[src/rtl/bus_rr_arbiter_if.sv]
// Request/grant bundle between the requesters and the round-robin arbiter.
interface bus_rr_arbiter_if #(
    parameter int unsigned CHANNEL = 2
);
    localparam int unsigned ID_W = ($clog2(CHANNEL) > 0) ? $clog2(CHANNEL) : 1;

    logic [CHANNEL-1:0] req;
    logic               done;
    logic [CHANNEL-1:0] grant;
    logic               grant_valid;
    logic [ID_W-1:0]    grant_id;
    logic               timeout_err;

    // Requester side drives requests and completion, observes the grant.
    modport master (
        output req, done,
        input  grant, grant_valid, grant_id, timeout_err
    );

    // Arbiter side.
    modport slave (
        input  req, done,
        output grant, grant_valid, grant_id, timeout_err
    );
endinterface

[src/rtl/bus_rr_arbiter.sv]
// Round-robin arbiter with transaction lock and optional hung-grant watchdog.
// The grant is a registered one-hot select for the downstream bus mux.
module bus_rr_arbiter #(
    parameter int unsigned CHANNEL = 2,
    parameter int unsigned TIMEOUT = 0
) (
    input  logic            clk,
    input  logic            rst,
    bus_rr_arbiter_if.slave bus
);
    localparam int unsigned ID_W  = ($clog2(CHANNEL) > 0) ? $clog2(CHANNEL) : 1;
    localparam int unsigned CNT_W = (TIMEOUT > 1) ? $clog2(TIMEOUT) : 1;
    localparam logic [CNT_W-1:0] CNT_LAST = (TIMEOUT > 0) ? CNT_W'(TIMEOUT - 1) : '0;
    localparam logic [ID_W-1:0]  ID_LAST  = ID_W'(CHANNEL - 1);

    typedef enum logic {
        IDLE = 1'b0,
        BUSY = 1'b1
    } state_t;

    state_t             state;
    logic [ID_W-1:0]    ptr;
    logic [CNT_W-1:0]   cnt;

    logic [CHANNEL-1:0] masked;
    logic [CHANNEL-1:0] cand;
    logic [ID_W-1:0]    win_id;
    logic [CHANNEL-1:0] win_oh;
    logic [ID_W-1:0]    ptr_next;
    logic               expire;
    logic               release_now;

    // Winner search: requests at or above ptr take precedence, else wrap to the lowest set bit.
    always_comb begin
        masked   = '0;
        cand     = '0;
        win_id   = '0;
        for (int i = 0; i < int'(CHANNEL); i++) begin
            masked[i] = bus.req[i] && (i >= int'(ptr));
        end
        cand = (|masked) ? masked : bus.req;
        for (int i = int'(CHANNEL) - 1; i >= 0; i--) begin
            if (cand[i]) begin
                win_id = ID_W'(i);
            end
        end
        win_oh   = CHANNEL'(1) << win_id;
        ptr_next = (win_id == ID_LAST) ? '0 : win_id + ID_W'(1);
    end

    // Watchdog expiry acts like done; a real done at the same edge takes precedence.
    always_comb begin
        expire      = (TIMEOUT != 0) && (state == BUSY) && !bus.done && (cnt == CNT_LAST);
        release_now = (state == BUSY) && (bus.done || expire);
    end

    // Grant FSM: lock the owner until release, then re-arbitrate back-to-back or drop to idle.
    always_ff @(posedge clk) begin
        if (rst) begin
            state           <= IDLE;
            ptr             <= '0;
            cnt             <= '0;
            bus.grant       <= '0;
            bus.grant_valid <= 1'b0;
            bus.grant_id    <= '0;
            bus.timeout_err <= 1'b0;
        end else begin
            bus.timeout_err <= 1'b0;
            case (state)
                IDLE: begin
                    if (|bus.req) begin
                        state           <= BUSY;
                        bus.grant       <= win_oh;
                        bus.grant_valid <= 1'b1;
                        bus.grant_id    <= win_id;
                        ptr             <= ptr_next;
                        cnt             <= '0;
                    end
                end
                BUSY: begin
                    if (release_now) begin
                        bus.timeout_err <= expire;
                        cnt             <= '0;
                        if (|bus.req) begin
                            bus.grant       <= win_oh;
                            bus.grant_valid <= 1'b1;
                            bus.grant_id    <= win_id;
                            ptr             <= ptr_next;
                        end else begin
                            state           <= IDLE;
                            bus.grant       <= '0;
                            bus.grant_valid <= 1'b0;
                            bus.grant_id    <= '0;
                        end
                    end else if (TIMEOUT != 0) begin
                        cnt <= cnt + CNT_W'(1);
                    end
                end
                default: begin
                    state <= IDLE;
                end
            endcase
        end
    end
endmodule

[src/flat_wrapper.sv]
// flat-port wrapper written by rule: the top's interface ports become plain ports
module bus_rr_arbiter_flat 
#(
    parameter int unsigned CHANNEL = 2,
    parameter int unsigned TIMEOUT = 0
)
  (clk, rst, bus_req, bus_done, bus_grant, bus_grant_valid, bus_grant_id, bus_timeout_err);
  bus_rr_arbiter_if #(.CHANNEL(CHANNEL)) bus_i ();
  input  logic clk;
  input  logic rst;
  input wire logic [$bits(bus_i.req)-1:0] bus_req;
  input wire logic [$bits(bus_i.done)-1:0] bus_done;
  output wire logic [$bits(bus_i.grant)-1:0] bus_grant;
  output wire logic [$bits(bus_i.grant_valid)-1:0] bus_grant_valid;
  output wire logic [$bits(bus_i.grant_id)-1:0] bus_grant_id;
  output wire logic [$bits(bus_i.timeout_err)-1:0] bus_timeout_err;
  assign bus_i.req = bus_req;
  assign bus_i.done = bus_done;
  assign bus_grant = bus_i.grant;
  assign bus_grant_valid = bus_i.grant_valid;
  assign bus_grant_id = bus_i.grant_id;
  assign bus_timeout_err = bus_i.timeout_err;
  bus_rr_arbiter #(.CHANNEL(CHANNEL), .TIMEOUT(TIMEOUT)) u_core (.clk(clk), .rst(rst), .bus(bus_i));
endmodule
[config.mk]
export PLATFORM = ihp-sg13g2
export DESIGN_NAME = bus_rr_arbiter_flat
export DESIGN_NICKNAME = d
export VERILOG_FILES = /design/src/rtl/bus_rr_arbiter_if.sv /design/src/rtl/bus_rr_arbiter.sv /design/src/flat_wrapper.sv
export SDC_FILE = /design/constraint.sdc
export NUM_CORES = 1
export LEC_CHECK = 0
export ABC_AREA = 1
export BUFFER_PORTS_ARGS = -buffer_cell sg13g2_buf_1
export CAP_MARGIN = 25
export CORE_AREA = 18 18 81 84
export DETAILED_ROUTE_END_ITERATION = 8
export DIE_AREA = 0 0 99 102
export GPL_ROUTABILITY_DRIVEN = 1
export GPL_TIMING_DRIVEN = 0
export MAX_ROUTING_LAYER = Metal4
export PLACE_DENSITY_LB_ADDON = 0.05
export SKIP_LAST_GASP = 1
export SLEW_MARGIN = 10
export SYNTH_ARGS = -nofsm -noshare
export SYNTH_HDL_FRONTEND = slang
export SYNTH_SLANG_ARGS = --single-unit
[constraint.sdc]
create_clock -name clk -period 0.8 [get_ports clk]
set_clock_uncertainty 0.05 [all_clocks]
set_input_delay 0.16 -clock clk [delete_from_list [all_inputs] [get_ports clk]]
set_output_delay 0.16 -clock clk [all_outputs]
set_load 0.02 [all_outputs]
==> results of run 1 <==
-- layout by cell type (no fill, tap or decap) --
cell	Yosys	routed
sg13g2_buf_1	2	9
sg13g2_nand2_1	6	6
sg13g2_dfrbpq_1	5	5
sg13g2_tiehi	1	5
sg13g2_inv_1	3	4
sg13g2_buf_2	0	4
sg13g2_nor2_2	3	3
sg13g2_a21oi_1	3	3
sg13g2_inv_2	2	2
sg13g2_nand2_2	2	2
sg13g2_inv_4	1	1
sg13g2_o21ai_1	1	1
sg13g2_nor2b_1	1	1
sg13g2_nor2_1	1	1
sg13g2_a21oi_2	1	1
sg13g2_tielo	1	1
-- power groups by stage --
stage / combinational (µW) / sequential (µW) / clock [µW]
after global placement: 70.6 / 369 / 0
after floorplan: 39.4 / 375 / 0
after detailed placement: 70.8 / 369 / 0
after global routing: 83.1 / 366 / 167
final: 70.1 / 365 / 146
after CTS: 70.9 / 365 / 151
-- area by class of cell --
type	instances	area (µm²)	area share [%]
sequential	5	244.9	40.66
multi-input combinational	18	165.1	27.41
timing repair buffer	8	59.88	9.940
tie	6	43.55	7.229
inverter	6	41.73	6.928
clock buffer	3	27.22	4.518
buffer	2	14.52	2.410
clock inverter	1	5.443	0.9036
-- Yosys cell counts, types with 2 or more instances --
cell	count	area, µm²
sg13g2_a21oi_1	3	27.22
sg13g2_buf_1	2	14.52
sg13g2_dfrbpq_1	5	244.9
sg13g2_inv_1	3	16.33
sg13g2_inv_2	2	14.52
sg13g2_nand2_1	6	43.55
sg13g2_nand2_2	2	21.77
sg13g2_nor2_2	3	32.66
-- per-stage QoR --
stage | hold slack (ns) | util (%) | cell area [µm²] | instances | power, µW
finish | 0.1620 | 15.02 | 602.4 | 49 | 580.9
global route | 0.1763 | 15.02 | 602.4 | 49 | 615.4
CTS | 0.1703 | 14.98 | 600.6 | 49 | 587.0
detailed placement | 0.2451 | 14.16 | 567.9 | 45 | 440.0
global placement | 0.2480 | 14.16 | 567.9 | 45 | 439.5
floorplan | 0.1599 | - | 509.8 | 37 | 414.6
-- sequential cells by signal, summed over array words and instances (netlist names) --
| signal | cells |
|---|---|
| u_core.bus.grant | 2 |
| u_core.bus.grant_valid | 1 |
| u_core.ptr | 1 |
| u_core.state | 1 |
-- what timing repair did --
item / in CTS / in global routing
endpoints found under the setup margin: 0 / 1
endpoints found under the hold margin: 0 / 0
gates resized for setup: 0 / 1
setup buffers: 0 / 0
-- kinds of logic (layout without fill, tap and decap cells) --
family                 after synthesis  in the layout  synth area share [%]
AND/OR/NAND/NOR                     13             13                 23.77
flip-flops                           5              5                 50.94
buffers and inverters                8             20                 11.70
other                                2              6                 3.019
AO/OA/AOI/OAI                        5              5                 10.57
-- routing by layer --
metal,global-route usage (%),share of wire (%),wire length [µm],vias up
Metal2,4.372,58,538,84
Metal5,-,0,0,-
Metal4,0,0,0,0
Metal3,2.638,42,391,0
Metal1,-,-,-,124
-- worst paths after layout --
check / from / end / slack (ns) / depth (start not counted)
max: u_core.bus.grant[1]$_SDFFE_PP0P_ / bus_grant[1] / 0.08 / 2
min: rst / u_core.state$_SDFF_PP0_ / 0.16 / 2
max reg2reg: u_core.state$_SDFF_PP0_ / u_core.bus.grant_valid$_SDFFE_PP0P_ / 0.09 / 6
min reg2reg: u_core.ptr$_SDFFE_PP0P_ / u_core.ptr$_SDFFE_PP0P_ / 0.25 / 2
==> run_results.csv, run 1 <==
group,metric,value,unit
clock_tree,holdBufCountCts,0,
sta,worstMarginPinSlew,0.1123,ns
critical_path,cp_max_fanout,3,
critical_path,worstSetupPathType,"flop to output pin",
outcome,run_status,"complete, no violations",
placed_design,place_congestion,0.5549,
sta,slew_headroom,95.52,%
global_route,grt_antenna_before_repair,0,
floorplan,site_rows,17,
critical_path,crit_buf_inv,2,
placed_design,place.detailed.hpwl,813.3,µm
sta,layout_worst_path_cycle_share,89.99,%
clock_tree,clkSlewWorstSetupHoldPaths,0.04,ns
clock_tree,cts_inserted_buffers,3,
routing,wirelength,929,µm
finish,insertedDiodeCount,0,
placed_design,io_buffer_count,8,
sta,final.min_clock_period,0.7200,ns
sta,fanout_violations,0,
critical_path,worst_path_dominant_cell_family,"flip-flops",
finish,final_layout_size_suffix_gt1_share,26.53,%
synthesis,synth.yosys.warnings,1,
sta,timing_max_transition_violations_final,0,
synthesis,synth.ff_latch_count,5,
critical_path,critPathRequiredTime,0.59,ns
critical_path,cpMaxStageDelayCell,"sg13g2_dfrbpq_1",
floorplan,dieArea,10100,µm²
routing,remaining_drc_errors,0,
min_path,tightest_hold_check_type,"input port to flop",
power,pwr-share-seq,62.8,%
sta,fin_tns_setup,0,ns
critical_path,path_cells,"buf_1 > buf_2",
power,sw_frac_of_total,20.63,%
synthesis,synthesis.area,480.8,µm²
power,ir_drop,6.030,mV
clock_tree,cts-root-buf,"sg13g2_buf_2",
global_route,grt_pass1_vias,258,
routing,detail_route.vias_per_cell,4.245,
synthesis,average_size_of_a_mapped_cell,14.57,µm²
routing,vias,208,
floorplan,die_x,99,µm
floorplan,start_util,11.99,%
routing,detailedRoute.firstIterationViolations,6,
global_route,grt_start_max_net_pins,6,
synthesis,dominantRegCellSynth,"sg13g2_dfrbpq_1",
synthesis,synth_cell_types,15,
power,internal-power,460.9,µW
floorplan,taps,0,
clock_tree,clockBufferDepth,2,
placed_design,preCtsSetupSlack,0.03411,ns
power,p_leak,0.2125,µW
floorplan,dieHeight,102,µm
routing,drt_pass1_iterations,4,
finish,finish.net_count,55,
clock_tree,worstSkewPairLatency,0.15,ns
floorplan,coreArea,4010,µm²
sta,setup_slack_after_layout,0.08004,ns
power,clockPowerShare,25.1,%
finish,area_delta_synth_final,25.28,%
global_route,grt.total_usage,2.361,%
critical_path,timing.critical_path.to_type,"output pin",
floorplan,ioPinCount,10,
flow_run,timing.max_cap.violations,0,
finish,final.fill_count,307,
sta,report.final.setup_viol,0,
sta,rsz0062_at_grt,"no",
routing,detail-route-antenna-nets,0,
sta,report.final.hold_viol_count,0,
global_route,grt_first_pass_wirelength,1.670,mm
routing,routedWlPerCell,18.96,µm
synthesis,synthesis.instances,33,
critical_path,startpoint_type,"flop",
sta,timing.fmax,1389,MHz
power,power_frac_comb,12.1,%
clock_tree,tritoncts,"built",
synthesis,synth.yosys.seq_area_share,50.94,%
clock_tree,cts.sink_count,5,
critical_path,critical_path_arrival,0.51,ns
critical_path,cpPeakStageDelay,0.20,ns
power,net-switching-power,119.8,µW
global_route,global_route_overflow,0,
power,pwr_per_cell_area,964.4,nW/µm²
clock_tree,htreeDepth,1,
Power figures use the tool's default switching activity.
==> inputs of run 2 (changes only) <==
Settings changed: ABC_AREA 1 to 0.
==> run 2 against run 1 <==
Utilization increased by 1.4 points. Sequential power hardly changed. Synthesized cell count increased by 6.1%. First-iteration DRC count up 83%. Final cell count grew 12%. Critical path type is now flop to flop. Die area is the same. Clock power barely moved.
==> run_results.csv, run 2 <==
group,metric,value,unit
outcome,run_status,"complete, no violations",
clock_tree,cts-root-buf,"sg13g2_buf_2",
synthesis,synthesis.instances,35,
routing,detailedRoute.firstIterationViolations,11,
finish,finish.net_count,61,
critical_path,worst-r2r-cell-count,3,
placed_design,place_congestion,0.5607,
finish,final_common_cell,"sg13g2_buf_1",
clock_tree,htreeDepth,1,
routing,routedWlPerCell,19.20,µm
placed_design,place.detailed.hpwl,868.6,µm
finish,area_delta_synth_final,30.00,%
finish,fin_cells,55,
global_route,grt_antenna_before_repair,0,
synthesis,synth_commonest_cells,"sg13g2_dfrbpq_1, sg13g2_inv_1, sg13g2_o21ai_1",
min_path,tightest_hold_check_type,"input port to flop",
sta,timing.fmax,1315,MHz
clock_tree,holdBufCountCts,0,
synthesis,synth_top_area_share,48.21,%
critical_path,worstSetupPathType,"flop to flop",
sta,report.final.hold_viol_count,0,
placed_design,dp.cells,47,
clock_tree,clkSlewWorstSetupHoldPaths,0.04,ns
synthesis,synth.ff_latch_count,5,
finish,largest_reg_flops,2,
floorplan,die_x,99,µm
floorplan,dieHeight,102,µm
global_route,grt_pass1_vias,254,
global_route,grt_first_pass_wirelength,1.634,mm
finish,final_cell_mix,"sg13g2_buf_1, sg13g2_inv_1, sg13g2_tiehi",
synthesis,most_repeated_cell_in_the_gate_level_netlist_after_synthesis,"sg13g2_dfrbpq_1",
finish,insertedDiodeCount,0,
sta,final.min_clock_period,0.7604,ns
synthesis,synthTopCellsByArea,"sg13g2_dfrbpq_1, sg13g2_o21ai_1, sg13g2_a221oi_1, sg13g2_a21oi_1, sg13g2_inv_1",
placed_design,preCtsSetupSlack,0.01361,ns
clock_tree,clockBufferDepth,2,
floorplan,ioPinCount,10,
synthesis,synth.yosys.warnings,1,
global_route,global_route_overflow,0,
floorplan,taps,0,
critical_path,timing.critical_path.to_type,"flop",
clock_tree,tritoncts,"built",
synthesis,synth.yosys.seq_area_share,48.21,%
routing,detail-route-antenna-nets,0,
flow_run,timing.max_cap.violations,0,
critical_path,critPathRequiredTime,0.75,ns
clock_tree,cts_inserted_buffers,3,
global_route,grt_start_max_net_pins,7,
sta,timing_max_transition_violations_final,0,
synthesis,synthesis.area,508.0,µm²
routing,drt_pass1_iterations,4,
routing,remaining_drc_errors,0,
sta,report.final.setup_viol,0,
synthesis,synth_top_cell_by_area,"sg13g2_dfrbpq_1",
clock_tree,worstSkewPairLatency,0.15,ns
finish,final.fill_count,306,
global_route,grt.total_usage,2.347,%
critical_path,critical_path_arrival,0.71,ns
min_path,hold_path_stages,2,
synthesis,dominantRegCellSynth,"sg13g2_dfrbpq_1",
routing,wirelength,1.056,mm
sta,fin_tns_setup,0,ns
sta,fanout_violations,0,
clock_tree,cts.sink_count,5,
floorplan,site_rows,17,
sta,layout_worst_path_cycle_share,95.05,%
synthesis,average_size_of_a_mapped_cell,14.52,µm²
power,pwr_per_cell_area,890.1,nW/µm²
floorplan,dieArea,10100,µm²
critical_path,cp_max_fanout,4,
placed_design,io_buffer_count,8,
finish,final_layout_size_suffix_gt1_share,14.55,%
power,p_leak,0.2086,µW
routing,vias,287,
sta,rsz0062_at_grt,"yes",
critical_path,startpoint_type,"flop",
sta,slew_headroom,94.72,%
floorplan,start_util,12.67,%
sta,worstMarginPinSlew,0.1324,ns
sta,setup_slack_after_layout,0.03959,ns
floorplan,coreArea,4010,µm²
finish,top_register,"u_core.bus.grant",
power,ir_drop,2.834,mV
synthesis,synth_cell_types,17,
sta,hold_ws,0.1454,ns
routing,detail_route.vias_per_cell,5.218,
[run 2: metrics by stage]
step                      util (%)  total power (µW)  area (µm²)
after global routing         16.47             623.4       660.4
after CTS                    15.88             589.9       636.9
final                        16.47             587.9       660.4
after detailed placement     14.84             441.5       595.1
after floorplan                  -             414.8       537.1
after global placement       14.84             442.3       595.1
[run 2: routing by layer]
metal | share of wire (%) | global-route usage (%) | wire length [µm] | vias up
Metal3 | 47 | 2.713 | 494 | 10
Metal4 | 4.0 | 0 | 42 | 0
Metal2 | 49 | 4.231 | 519 | 126
Metal1 | - | - | - | 151
Metal5 | 0 | - | 0 | -
[run 2: layout make-up]
cell class	count	area, µm²	share of cell area [%]
Buffer	2	14.52	2.198
Sequential cell	5	246.8	37.36
Clock inverter	1	5.443	0.8242
Tie cell	6	43.55	6.593
Inverter	4	21.77	3.297
Timing Repair Buffer	12	88.91	13.46
Multi-Input combinational cell	22	212.3	32.14
Clock buffer	3	27.22	4.121
[run 2: kinds of logic (layout without fill, tap and decap cells)]
group | Yosys count | in the layout | synth area share (%)
other | 2 | 6 | 2.857
flip-flops | 5 | 5 | 48.21
buffers and inverters | 6 | 22 | 7.143
AO/OA/AOI/OAI | 9 | 9 | 18.21
AND/OR/NAND/NOR | 13 | 13 | 23.57
[run 2: power by group]
| part | internal [µW] | total (µW) | switching (µW) |
|---|---|---|---|
| combinational | 31.8 | 76.7 | 44.9 |
| clock | 77.3 | 144 | 66.7 |
| sequential | 360 | 367 | 7.20 |
[run 2: worst paths after layout]
| kind | from | to | slack [ns] |
|---|---|---|---|
| setup / recovery | u_core.state$_SDFF_PP0_ | u_core.bus.grant[1]$_SDFFE_PP0P_ | 0.04 |
| hold / removal | rst | u_core.state$_SDFF_PP0_ | 0.15 |
| setup reg to reg | u_core.state$_SDFF_PP0_ | u_core.bus.grant[1]$_SDFFE_PP0P_ | 0.04 |
| hold reg to reg | u_core.bus.grant[0]$_SDFFE_PP0P_ | u_core.bus.grant[0]$_SDFFE_PP0P_ | 0.23 |
[run 2: repair_timing]
item	4_1_cts	5_1_grt
endpoints found under the setup margin	1	1
pin swaps	0	1
setup buffers	1	3
resized for setup	1	0
cloned	0	0
[run 2: critical path: stages (launching register included)]
cell and delay (ns):
sg13g2_dfrbpq_2 0.20, sg13g2_nor2b_2 0.14, sg13g2_o21ai_1 0.07, sg13g2_a221oi_1 0.15
==> inputs of run 3 (changes only) <==
--- a/config.mk
+++ b/config.mk
@@ -10,2 +10,4 @@
 export CAP_MARGIN = 25
+export CELL_PAD_IN_SITES_DETAIL_PLACEMENT = 1
+export CELL_PAD_IN_SITES_GLOBAL_PLACEMENT = 1
 export CORE_AREA = 18 18 81 84
==> constraint.sdc (replaced) <==
create_clock -name clk -period 0.8 [get_ports clk]
set_clock_uncertainty 0.05 [all_clocks]
set_input_delay 0.12 -clock clk [delete_from_list [all_inputs] [get_ports clk]]
set_output_delay 0.12 -clock clk [all_outputs]
set_load 0.02 [all_outputs]
==> run 3 against run 2 <==
Utilization grew 0.18 points. Highest routed layer unchanged. Sequential power is essentially flat. First-iteration DRC count shrank 45%. Clock power grew 3%. Cell area grew 1.1%. Clock-buffer cell count is the same. Maximum frequency grew 1.8%. Critical path depth grew 1. Final cell count shrank 1.8%. Total power grew 1.6%.
==> run_results.csv, run 3 (synthesis gave the netlist of run 2 again) <==
group,metric,value,unit
outcome,run_status,"complete, no violations",
sta,rsz0062_at_grt,"no",
global_route,grt_antenna_before_repair,0,
clock_tree,clkSlewWorstSetupHoldPaths,0.04,ns
routing,detail_route.vias_per_cell,5.167,
clock_tree,worstSkewPairLatency,0.15,ns
sta,timing.fmax,1338,MHz
critical_path,worst-r2r-cell-count,4,
floorplan,dieHeight,102,µm
sta,timing_max_transition_violations_final,0,
critical_path,timing.critical_path.to_type,"flop",
global_route,grt_first_pass_wirelength,1.771,mm
floorplan,ioPinCount,10,
floorplan,die_x,99,µm
critical_path,worstSetupPathType,"flop to flop",
routing,detail-route-antenna-nets,0,
routing,wirelength,1.178,mm
finish,area_delta_synth_final,31.43,%
critical_path,rr_startpoint,"u_core.state$_SDFF_PP0_",
placed_design,dp.cells,47,
clock_tree,htreeDepth,1,
placed_design,io_buffer_count,8,
critical_path,critical_path_arrival,0.73,ns
routing,vias,279,
sta,worstMarginPinSlew,0.1456,ns
clock_tree,cts-root-buf,"sg13g2_buf_2",
power,p_leak,0.2039,µW
global_route,grt.total_usage,2.462,%
sta,slew_headroom,94.19,%
routing,drt_pass1_iterations,4,
routing,detailedRoute.firstIterationViolations,6,
floorplan,taps,0,
sta,final.min_clock_period,0.7472,ns
critical_path,reg2reg_setup_slack,0.05,ns
power,pwr_per_cell_area,894.8,nW/µm²
clock_tree,cts_inserted_buffers,3,
sta,fanout_violations,0,
routing,remaining_drc_errors,0,
placed_design,place.detailed.hpwl,922.1,µm
routing,routedWlPerCell,21.81,µm
sta,hold_ws,0.09676,ns
finish,fin_cells,54,
critical_path,cp_max_fanout,4,
global_route,global_route_overflow,0,
floorplan,coreArea,4010,µm²
sta,fin_tns_setup,0,ns
min_path,hold_path_startpoint,"rst",
clock_tree,clockBufferDepth,2,
finish,largest_reg_flops,2,
sta,report.final.setup_viol,0,
clock_tree,cts.sink_count,5,
power,ir_drop,1.215,mV
critical_path,worst_r2r_endpoint,"u_core.bus.grant[0]$_SDFFE_PP0P_",
min_path,hold_path_stages,2,
flow_run,timing.max_cap.violations,0,
finish,insertedDiodeCount,0,
clock_tree,holdBufCountCts,0,
placed_design,place_congestion,0.5597,
finish,top_register,"u_core.bus.grant",
sta,setup_slack_after_layout,0.05284,ns
critical_path,critPathRequiredTime,0.78,ns
floorplan,site_rows,17,
min_path,hold_end,"u_core.state$_SDFF_PP0_",
placed_design,preCtsSetupSlack,0.01325,ns
floorplan,start_util,12.67,%
finish,final_cell_mix,"sg13g2_buf_1, sg13g2_inv_1, sg13g2_tiehi",
finish,final_common_cell,"sg13g2_buf_1",
clock_tree,tritoncts,"built",
critical_path,startpoint_type,"flop",
sta,layout_worst_path_cycle_share,93.40,%
floorplan,dieArea,10100,µm²
finish,final_layout_size_suffix_gt1_share,14.81,%
global_route,grt_start_max_net_pins,7,
sta,report.final.hold_viol_count,0,
global_route,grt_pass1_vias,304,
min_path,tightest_hold_check_type,"input port to flop",
finish,finish.net_count,60,
==> run 3: cell types whose count changed in the layout (fill, tap and decap cells not counted) <==
| cell | before | now |
|---|---|---|
| sg13g2_buf_1 | 13 | 12 |
| sg13g2_buf_2 | 4 | 3 |
| sg13g2_buf_8 | 0 | 1 |
==> run 3: where the power goes <==
group          internal, µW  switching, µW
sequential              360           7.76
clock                  77.4           71.0
combinational          35.4           46.0
total                   472            125
==> run 3: timing repair <==
item / 4_1_cts / 5_1_grt
pin swaps: 0 / 1
resized for setup: 1 / 0
setup buffers: 1 / 2
endpoints found under the setup margin: 1 / 1
==> run 3: final cells by class <==
class                   count  area (µm²)
tie cells                   6       43.55
repair buffers             11       96.16
plain buffers               2       14.52
inverters                   4       21.77
clock buffers               3       27.22
fillers                   323        3342
flip-flops and latches      5       246.8
multi-input cells          22       212.3
clock inverters             1       5.443
==> run 3: metrics by stage <==
step / total power (µW) / utilization, % / cell area [µm²]
6_report: 597.4 / 16.65 / 667.7
5_1_grt: 630.6 / 16.65 / 667.7
4_1_cts: 597.0 / 15.88 / 636.9
3_5_place_dp: 442.8 / 14.84 / 595.1
3_3_place_gp: 442.9 / 14.84 / 595.1
2_1_floorplan: 414.8 / - / 537.1
==> run 3: worst max-delay path by stage <==
stage / endpoint / depth (start not counted) / from
CTS: u_core.bus.grant[1]$_SDFFE_PP0P_ / 3 / u_core.state$_SDFF_PP0_
finish: u_core.bus.grant[0]$_SDFFE_PP0P_ / 4 / u_core.state$_SDFF_PP0_
floorplan: u_core.bus.grant[1]$_SDFFE_PP0P_ / 3 / u_core.state$_SDFF_PP0_
global route: u_core.state$_SDFF_PP0_ / 4 / u_core.state$_SDFF_PP0_
global placement: u_core.bus.grant[1]$_SDFFE_PP0P_ / 3 / u_core.state$_SDFF_PP0_
detailed placement: u_core.bus.grant[1]$_SDFFE_PP0P_ / 3 / u_core.state$_SDFF_PP0_
==> run 3: per-layer routing <==
layer / part of all wire, % / wire [µm] / GRT usage [%]
Metal5: 0 / 0 / -
Metal2: 53 / 627 / 4.278
Metal3: 46 / 547 / 2.973
Metal4: 0.25 / 3 / 0
==> run 3: worst max-delay path, cell delays in order, from the launching register on <==
cell and delay (ns):
sg13g2_dfrbpq_2 0.21, sg13g2_buf_8 0.08, sg13g2_or3_2 0.17, sg13g2_a21oi_1 0.08, sg13g2_nor3_1 0.04
